File: config.mk
export PLATFORM = ihp-sg13g2
export DESIGN_NAME = delay_pipe
export DESIGN_NICKNAME = d
export VERILOG_FILES = /design/src/rtl/delay_pipe.sv
export SDC_FILE = /design/constraint.sdc
export NUM_CORES = 1
export LEC_CHECK = 0
export BUFFER_PORTS_ARGS = -buffer_cell sg13g2_buf_4
export CAP_MARGIN = 5
export CORE_ASPECT_RATIO = 0.7
export CORE_UTILIZATION = 40
export CTS_CLUSTER_SIZE = 4
export DETAILED_ROUTE_END_ITERATION = 8
export PLACE_DENSITY_LB_ADDON = 0.05
export SETUP_SLACK_MARGIN = 0.2
export SYNTH_ARGS = -nofsm -noshare
export SYNTH_HDL_FRONTEND = slang
export SYNTH_SLANG_ARGS = --single-unit
File: constraint.sdc
create_clock -name clk -period 0.9 [get_ports clk]
set_input_delay 0.135 -clock clk [delete_from_list [all_inputs] [get_ports clk]]
set_output_delay 0.135 -clock clk [all_outputs]
set_load 0.02 [all_outputs]
File: src/rtl/delay_pipe.sv
// delay_pipe: DEPTH-stage valid/data delay line with a per-cycle output tap.
// Optional occupancy counter on the occ port when DELAY_PIPE_OCC_EN is defined.
//
// Ports:
//   clk        rising-edge clock
//   reset      synchronous active-high reset (highest priority)
//   stall      hold every stage; the input sample of that cycle is dropped
//   flush      clear all valid bits and load RESET into all data (beats stall)
//   in_valid   qualifies in_data
//   in_data    data entering stage 1
//   tap        output select: 0 = input passthrough, k = stage k,
//              values above DEPTH saturate to DEPTH
//   out_valid  valid bit of the selected stage
//   out_data   data of the selected stage
//   occ        number of valid stages (only with DELAY_PIPE_OCC_EN)
module delay_pipe #(
    parameter int unsigned      WIDTH = 32,
    parameter int unsigned      DEPTH = 4,
    parameter logic [WIDTH-1:0] RESET = '0,
    localparam int unsigned     TW    = $clog2(DEPTH + 1)
) (
    input  logic             clk,
    input  logic             reset,
    input  logic             stall,
    input  logic             flush,
    input  logic             in_valid,
    input  logic [WIDTH-1:0] in_data,
    input  logic [TW-1:0]    tap,
    output logic             out_valid,
    output logic [WIDTH-1:0] out_data
`ifdef DELAY_PIPE_OCC_EN
    ,
    output logic [TW-1:0]    occ
`endif
);

    logic [DEPTH:1]   vld;
    logic [WIDTH-1:0] dat [1:DEPTH];
    logic             clr;
    logic [TW-1:0]    sel;

    // reset and flush have the same effect on the stages
    assign clr = reset | flush;

    // Data moves on every unstalled edge even when the valid bit is low.
    always_ff @(posedge clk) begin
        if (clr) begin
            vld <= '0;
            for (int k = 1; k <= DEPTH; k++) begin
                dat[k] <= RESET;
            end
        end else if (!stall) begin
            vld[1] <= in_valid;
            dat[1] <= in_data;
            for (int k = 2; k <= DEPTH; k++) begin
                vld[k] <= vld[k-1];
                dat[k] <= dat[k-1];
            end
        end
    end

    always_comb begin
        sel = tap;
        if (tap > TW'(DEPTH)) begin
            sel = TW'(DEPTH);
        end
    end

    // sel == 0 keeps the combinational passthrough default
    always_comb begin
        out_valid = in_valid;
        out_data  = in_data;
        for (int k = 1; k <= DEPTH; k++) begin
            if (sel == TW'(k)) begin
                out_valid = vld[k];
                out_data  = dat[k];
            end
        end
    end

`ifdef DELAY_PIPE_OCC_EN
    // One sample enters and one leaves per unstalled edge, so the
    // count tracks popcount(vld) and stays within 0..DEPTH.
    always_ff @(posedge clk) begin
        if (clr) begin
            occ <= '0;
        end else if (!stall) begin
            occ <= occ + TW'(in_valid) - TW'(vld[DEPTH]);
        end
    end
`endif

endmodule

==> results.json, run 1 <==
{
  "wl_metal4_um": 512,
  "ant_nets": 0,
  "hold_path_class": "in2reg",
  "drtIter0Drc": 307,
  "period_share": 1.28,
  "seq_area_frac_synth": 0.570,
  "fin_skew_ns": 0.00483,
  "syn_avg_cell_area_um2": 16.5,
  "p_int_mw": 13.9,
  "antenna_found_initial": 0,
  "path_max_fanout": 2,
  "start_util": 0.415,
  "synthFlopType": "dfrbpq_1",
  "post-synth-top-count-cell": "inv_1",
  "synth_top_area_cell": "dfrbpq_1",
  "routabilityCongestion": 0.493,
  "required_ns": 0.76,
  "coreArea_um2": 27400,
  "drc": 0,
  "clkSinkCount": 132,
  "syn_to_final_growth_pct": 48.0,
  "io_pins": 73,
  "drv_fanout": 1,
  "wl_metal3_um": 10300,
  "path_clk_slew_ns": 0.02,
  "ys_types": 18,
  "multi_input_area_um2": 3420,
  "drt-total-wl_um": 23700,
  "routedWlPerCell_um": 22.4,
  "timing.rr.end": "dat[0][125]",
  "slew_viol_final": 0,
  "metal2_length_um": 12800,
  "outcome": "finished, violations left",
  "reg2reg_slack_ns": 0.36,
  "power_switching_mw": 2.72,
  "clkPwrFrac": 0.448,
  "whs_path_depth": 5,
  "drt-pass1-iter-count": 4,
  "die_w_um": 236,
  "yosys-top-cells-area": "dfrbpq_1 (57%), a22oi_1 (13%), inv_1 (8.0%)",
  "r2r-start": "dat[0][93]",
  "start_kind": "flop",
  "fmax_mhz": 868,
  "hold-path-endpoint": "dat[0][103]",
  "dp_slack_ns": -0.199,
  "via_per_inst": 5.30,
  "n_fill_cell": 1447,
  "worst_pin_slew_ns": 0.175,
  "dp.cells": 933,
  "ys_warn_count": 3,
  "setup_violations": 33,
  "setup_slack_ns": -0.252,
  "root_buffer": "buf_8",
  "drive_gt1_frac": 0.289,
  "cts_tree": "done",
  "dieArea_um2": 41600,
  "cts_made_buffers": 49,
  "grt-ovfl-total": 0,
  "dieHeight_um": 176,
  "slew_headroom": 0.930,
  "failed_checks": "fanout limit, setup timing",
  "fin_crit_ns": 1.15,
  "whs_ns": 0.116,
  "instances_no_fill": 1058,
  "setup.worst_path.class": "reg2out",
  "power_frac_seq": 0.486,
  "rsz0062_at_grt": "yes",
  "synthTopCellsByCount": "inv_1 (166), a22oi_1 (132), dfrbpq_1 (132)",
  "nWellTaps": 0,
  "seqCellArea_um2": 6570,
  "hpwl_um": 16600,
  "grtUsageTotal": 0.0769,
  "grt_pass1_vias": 5990,
  "port-buffer-count": 72,
  "grt_max_degree": 17,
  "p_sw_frac": 0.164,
  "end_kind": "output port",
  "rr_worst_depth": 3,
  "cap_violations": 0,
  "setup-tns-final_ns": -6.06,
  "p_comb_frac": 0.066,
  "arrival_ns": 1.02,
  "syn_inst": 689,
  "clk_latency_ns": 0.37,
  "antennaDiodeCount": 0,
  "clock_path_buffers": 3,
  "hold_viol": 0,
  "rows": 36,
  "htree_levels": 5,
  "hold_start": "flush",
  "ys_ff_latch": 132,
  "synth.top_cell.area_share": 0.570,
  "nets": 1096,
  "p_per_area_nw_per_um2": 987,
  "ir_drop_v": 0.0382,
  "netlist_area_um2": 11400,
  "power_mw": 16.6,
  "power.leakage_nw": 792,
  "grt_pass1_wl_um": 37700,
  "routed-via-count": 5610
}
[stage by stage]
step | instance area (um2) | util
floorplan | 12700 | -
global placement | 14000 | 0.513
detailed placement | 14100 | 0.514
CTS | 16800 | 0.613
global route | 16800 | 0.614
finish | 16800 | 0.614
[power groups by stage]
stage	Sequential [mW]	Clock [mW]	Combinational [mW]
after global placement	8.12	0	0.943
final	8.07	7.43	1.10
after detailed placement	8.12	0	0.951
after global routing	8.07	7.83	1.19
after CTS	8.07	7.51	1.08
after floorplan	8.11	0	0.543
[metal layers]
metal / vias up / part of all wire / GRT usage
Metal1: 3012 / - / -
Metal2: 2504 / 0.54 / 0.188
Metal3: 90 / 0.44 / 0.126
Metal4: 4 / 0.022 / 0
Metal5: - / 0.00055 / 0
[worst max-delay path, cell delays in order (launching register included)]
cell and delay [ns]:
dfrbpq_2 0.19, inv_2 0.03, a21oi_2 0.06, o21ai_1 0.06, o21ai_1 0.16, buf_4 0.16
[placed cells by master, fill, tap and decap left out]
cell type	netlist	final
nand3b_1	1	1
nand2b_1	1	1
a22oi_1	132	132
nor2_2	1	1
buf_1	4	70
nor2b_1	1	1
buf_2	22	14
buf_8	13	72
buf_16	0	19
nor3_2	0	2
buf_4	14	79
a21oi_2	0	30
dfrbpq_2	0	58
inv_1	166	139
inv_2	0	31
dfrbpq_1	132	74
nand2_1	33	33
dlygate4sd3_1	0	33
nor2_1	1	1
tiehi	1	132
or2_1	33	33
o21ai_1	99	99
a21oi_1	33	3
[layout make-up]
type,count,area share
timing repair buffer,238,0.201
clock buffer,49,0.0895
multi-input combinational,337,0.203
inverter,166,0.0571
clock inverter,4,0.00130
sequential,132,0.391
tie,132,0.0570
[flip-flops by register name, summed over array words and instances, names as in the netlist]
name  cells
dat     128
vld       4
[worst max-delay path by stage]
stage | cells past startpoint | to | startpoint | slack (ns)
floorplan | 7 | out_data[10] | tap[2] | 0.006
global placement | 8 | out_data[20] | tap[1] | -0.16
detailed placement | 8 | out_data[16] | tap[1] | -0.20
CTS | 5 | out_valid | vld[2] | -0.27
global route | 5 | out_valid | vld[2] | -0.33
finish | 5 | out_valid | vld[2] | -0.25
[timing repair]
item                                    in CTS  in global routing
gates resized for setup                    111                 14
endpoints found under the setup margin      33                 48
pin swaps                                   40                 11
hold buffers                                33                  0
setup buffers                               39                  0
endpoints found under the hold margin       33                  0
[logic make-up (layout without fill, tap and decap cells)]
kind of cell | count (synthesis) | count (layout) | share of synthesized area
flops | 132 | 132 | 0.570
buf+inv | 219 | 457 | 0.145
simple gates | 73 | 73 | 0.0534
other cells | 1 | 132 | 0.000639
compound gates | 264 | 264 | 0.232
Power figures use the tool's default switching activity.
==> inputs of run 2 (changes only) <==
--- a/config.mk
+++ b/config.mk
@@ -7,6 +7,8 @@
 export LEC_CHECK = 0
 export BUFFER_PORTS_ARGS = -buffer_cell sg13g2_buf_4
 export CAP_MARGIN = 5
+export CELL_PAD_IN_SITES_DETAIL_PLACEMENT = 1
+export CELL_PAD_IN_SITES_GLOBAL_PLACEMENT = 1
 export CORE_ASPECT_RATIO = 0.7
 export CORE_UTILIZATION = 40
 export CTS_CLUSTER_SIZE = 4
==> results.json, run 2 (synthesis gave the netlist of run 1 again) <==
{
  "drtIter0Drc": 259,
  "slew_viol_final": 0,
  "clock_path_buffers": 3,
  "rsz0062_at_grt": "yes",
  "routed-via-count": 5783,
  "outcome": "finished, violations left",
  "hpwl_um": 18200,
  "drive_gt1_frac": 0.300,
  "largest_reg_flops": 128,
  "io_pins": 73,
  "fin_area_um2": 16900,
  "dieArea_um2": 41600,
  "hold_path_class": "in2reg",
  "fmax_mhz": 852,
  "cts_tree": "done",
  "drc": 0,
  "fin_skew_ns": 0.00622,
  "p_per_area_nw_per_um2": 986,
  "start_kind": "flop",
  "cap_violations": 0,
  "syn_to_final_growth_pct": 48.8,
  "worstPathCellList": "inv_2 > a21oi_2 > o21ai_1 > o21ai_1 > buf_4",
  "ant_nets": 0,
  "final_cell_mix": "inv_1 (136), a22oi_1 (132), tiehi (132)",
  "dieHeight_um": 176,
  "grt_max_degree": 17,
  "crit_buf_inv": 2,
  "final_common_cell": "inv_1",
  "setup_violations": 33,
  "slowest_stage": "dfrbpq_2",
  "path_clk_slew_ns": 0.02,
  "htree_levels": 5,
  "die_w_um": 236,
  "via_per_inst": 5.37,
  "root_buffer": "buf_8",
  "rows": 36,
  "drt-pass1-iter-count": 4,
  "whs_ns": 0.116,
  "period_share": 1.30,
  "max_stage_delay_ns": 0.19,
  "nWellTaps": 0,
  "largest-register": "dat",
  "instances_no_fill": 1077,
  "path_max_fanout": 2,
  "port-buffer-count": 72,
  "routabilityCongestion": 0.490,
  "grt_pass1_vias": 6261,
  "cts_made_buffers": 49,
  "failed_checks": "fanout limit, setup timing",
  "slew_headroom": 0.928,
  "setup_slack_ns": -0.273,
  "path_delay_family": "compound AO/OA/AOI/OAI gates",
  "coreArea_um2": 27400,
  "start_util": 0.415,
  "grt_pass1_wl_um": 42600,
  "placed_cell_area_um2": 14100,
  "reg.largest.list": "dat (128), vld (4)",
  "worst_pin_slew_ns": 0.181,
  "required_ns": 0.76,
  "routedWlPerCell_um": 24.8,
  "power.leakage_nw": 683,
  "crit_top_cell": "o21ai_1",
  "clkSinkCount": 132,
  "antennaDiodeCount": 0,
  "arrival_ns": 1.04,
  "dp.cells": 938,
  "setup.worst_path.class": "reg2out",
  "drv_fanout": 1,
  "fin_crit_ns": 1.17,
  "grtUsageTotal": 0.0876,
  "end_kind": "output port",
  "drt-total-wl_um": 26700,
  "hold_viol": 0,
  "grt-ovfl-total": 0,
  "nets": 1115,
  "clk_latency_ns": 0.37,
  "ir_drop_v": 0.0116,
  "antenna_found_initial": 0
}
-- run 2: cell count changes in the layout (fill, tap and decap cells not counted), moves of 2 or more --
cell and change:
inv_2 +3, buf_1 +12, buf_2 +6, buf_8 -4, buf_16 -2, inv_1 -3
a21oi_2 +3, dfrbpq_2 +3, dfrbpq_1 -3, a21oi_1 -3, buf_4 +7
-- run 2: power breakdown --
group / internal (mW) / switching [mW]
sequential: 8.04 / 0.0308
combinational: 0.559 / 0.558
clock: 5.28 / 2.20
total: 13.9 / 2.79
-- run 2: what timing repair did --
action / CTS / global route
endpoints found under the hold margin: 33 / 0
endpoints found under the setup margin: 33 / 33
gates resized for setup: 119 / 11
setup buffers: 44 / 9
hold buffers: 33 / 0
pin swaps: 45 / 23
cloned: 0 / 0
-- run 2: final timing paths --
kind	from	endpoint	slack, ns	cells after the start
worst max-delay path	dat[0][89]	out_data[25]	-0.27	5
worst min-delay path	reset	dat[0][38]	0.12	5
worst max register to register	dat[0][93]	dat[0][125]	0.31	4
worst min register to register	dat[0][104]	dat[0][136]	0.32	2
-- run 2: metrics by stage --
stage                     utilization  TNS (ns)  worst slack, ns  power [mW]
after detailed placement        0.515     -5.85           -0.209        9.09
after CTS                       0.614     -7.03           -0.285        16.7
after global routing            0.617     -9.31           -0.366        17.2
after floorplan                     -         0          0.00625        8.65
final                           0.617     -6.40           -0.273        16.7
after global placement          0.515     -4.63           -0.171        9.08
-- run 2: area by class of cell --
class / instances / area (um2)
fill: 1758 / 10500
sequential: 132 / 6580
multi-input combinational: 337 / 3440
timing repair buffer: 257 / 3430
clock buffer: 49 / 1500
inverter: 166 / 965
tie: 132 / 958
clock inverter: 4 / 21.8
-- run 2: tightest hold or removal path, delay by kind of cell --
kind	cells	cell delay, ns
buf+inv	3	0.19
simple gates	1	0.04
compound gates	1	0.09
-- run 2: layer usage --
metal   vias to the layer above  part of all wire  GRT usage  routed length (um)
Metal5                        -                 0          0                   0
Metal4                        0             0.015          0                 406
Metal3                       63              0.42      0.134               11200
Metal2                     2669              0.57      0.225               15100
Metal1                     3051                 -          -                   -
==> inputs of run 3 (changes only) <==
--- a/config.mk
+++ b/config.mk
@@ -5,7 +5,7 @@
 export SDC_FILE = /design/constraint.sdc
 export NUM_CORES = 1
 export LEC_CHECK = 0
-export BUFFER_PORTS_ARGS = -buffer_cell sg13g2_buf_4
+export BUFFER_PORTS_ARGS = -buffer_cell sg13g2_buf_2
 export CAP_MARGIN = 5
 export CELL_PAD_IN_SITES_DETAIL_PLACEMENT = 1
 export CELL_PAD_IN_SITES_GLOBAL_PLACEMENT = 1
==> results.json, run 3 (synthesis gave the netlist of run 1 again) <==
{
  "outcome": "finished, violations left",
  "failed_checks": "fanout limit, setup timing",
  "setup_violations": 33,
  "hpwl_um": 18200,
  "slew_viol_final": 0,
  "nets": 1118,
  "start_kind": "input pin",
  "antennaDiodeCount": 0,
  "p_per_area_nw_per_um2": 986,
  "setup.worst_path.class": "in2out",
  "hold_start": "flush",
  "port-buffer-count": 72,
  "power.leakage_nw": 683,
  "reg.largest.list": "dat (128), vld (4)",
  "cap_violations": 0,
  "wl_metal3_um": 10900,
  "fin_area_um2": 16900,
  "drtIter0Drc": 300,
  "final_common_cell": "inv_1",
  "coreArea_um2": 27400,
  "grtUsageTotal": 0.0853,
  "routed-via-count": 5755,
  "r2r-start": "dat[0][82]",
  "drt-pass1-iter-count": 4,
  "via_per_inst": 5.33,
  "post-route-util": 0.617,
  "slew_headroom": 0.908,
  "final_cell_mix": "inv_1 (137), a22oi_1 (132), tiehi (132)",
  "power_mw": 16.6,
  "dieArea_um2": 41600,
  "setup_slack_ns": -0.216,
  "largest-register": "dat",
  "io_pins": 73,
  "root_buffer": "buf_8",
  "clock_path_buffers": 3,
  "rsz0062_at_grt": "yes",
  "routedWlPerCell_um": 24.5,
  "fmax_mhz": 896,
  "hold_viol": 0,
  "end_kind": "output port",
  "worst_pin_slew_ns": 0.230,
  "cts_tree": "done",
  "drive_gt1_frac": 0.299,
  "grt_pass1_vias": 6270,
  "fin_skew_ns": 0.00550,
  "path_clk_slew_ns": 0.02,
  "ant_nets": 0,
  "path_max_fanout": 7,
  "routabilityCongestion": 0.493,
  "grt-ovfl-total": 0,
  "drv_fanout": 1,
  "wl_metal4_um": 373,
  "largest_reg_flops": 128,
  "antenna_found_initial": 0,
  "nWellTaps": 0,
  "hold_path_class": "in2reg",
  "clk_latency_ns": 0.37,
  "ir_drop_v": 0.0466,
  "clkSinkCount": 132,
  "grt_max_degree": 17,
  "whs_ns": 0.197,
  "dieHeight_um": 176,
  "drt-total-wl_um": 26400,
  "cts_made_buffers": 49,
  "cp-startpoint": "tap[2]",
  "required_ns": 0.76,
  "drc": 0,
  "rows": 36,
  "placed_cell_area_um2": 13900,
  "start_util": 0.415,
  "fin_crit_ns": 1.12,
  "period_share": 1.24,
  "arrival_ns": 0.98,
  "htree_levels": 5,
  "syn_to_final_growth_pct": 48.7,
  "die_w_um": 236,
  "metal2_length_um": 15100,
  "grt_pass1_wl_um": 41500
}
## run 3: cell types whose count changed in the layout (fill, tap and decap cells not counted), moves of 7 or more
| cell | previous run | this run |
|---|---|---|
| buf_16 | 17 | 24 |
| buf_2 | 20 | 87 |
| buf_8 | 68 | 77 |
| buf_4 | 86 | 9 |
## run 3: where the power goes
part / internal, mW / switching [mW] / total (mW)
logic: 0.542 / 0.560 / 1.10
registers: 8.04 / 0.0311 / 8.07
clock network: 5.27 / 2.19 / 7.46
## run 3: worst paths after layout
path	to	slack, ns	cells after the start
hold reg to reg	dat[0][154]	0.31	2
setup reg to reg	dat[0][114]	0.34	3
hold / removal	dat[0][157]	0.20	6
setup / recovery	out_data[31]	-0.22	9
## run 3: repair_timing
action                     4_1_cts  5_1_grt
hold endpoints to repair        33        0
resized for setup              134        8
hold buffers                    33        0
pin swaps                       45       22
setup buffers                   45        1
setup endpoints to repair       33       34
## run 3: final cells by class
class | count | area (um2)
flip-flops and latches | 132 | 6570
repair buffers | 260 | 3430
tie cells | 132 | 958
clock buffers | 49 | 1500
fillers | 1764 | 10500
multi-input cells | 337 | 3430
clock inverters | 4 | 21.8
inverters | 166 | 963
## run 3: stage by stage
step / setup WS, ns / TNS [ns] / std cells
floorplan: 0.00625 / 0 / 820
global placement: -0.176 / -4.93 / 947
detailed placement: -0.237 / -7.31 / 948
CTS: -0.245 / -6.29 / 1079
global route: -0.336 / -8.62 / 1080
finish: -0.216 / -5.85 / 1080
## run 3: worst max-delay path, cell delays in order
cell and delay, ns:
buf_16 0.06, nand3b_1 0.13, buf_4 0.13, buf_16 0.09
buf_8 0.07, or2_1 0.11, o21ai_1 0.05, o21ai_1 0.10
buf_2 0.11
## run 3: metal layers
metal   vias up  share of wire  GRT usage
Metal5        -              0          0
Metal4        0          0.014          0
Metal3       85           0.41      0.132
Metal2     2605           0.57      0.218
Metal1     3065              -          -
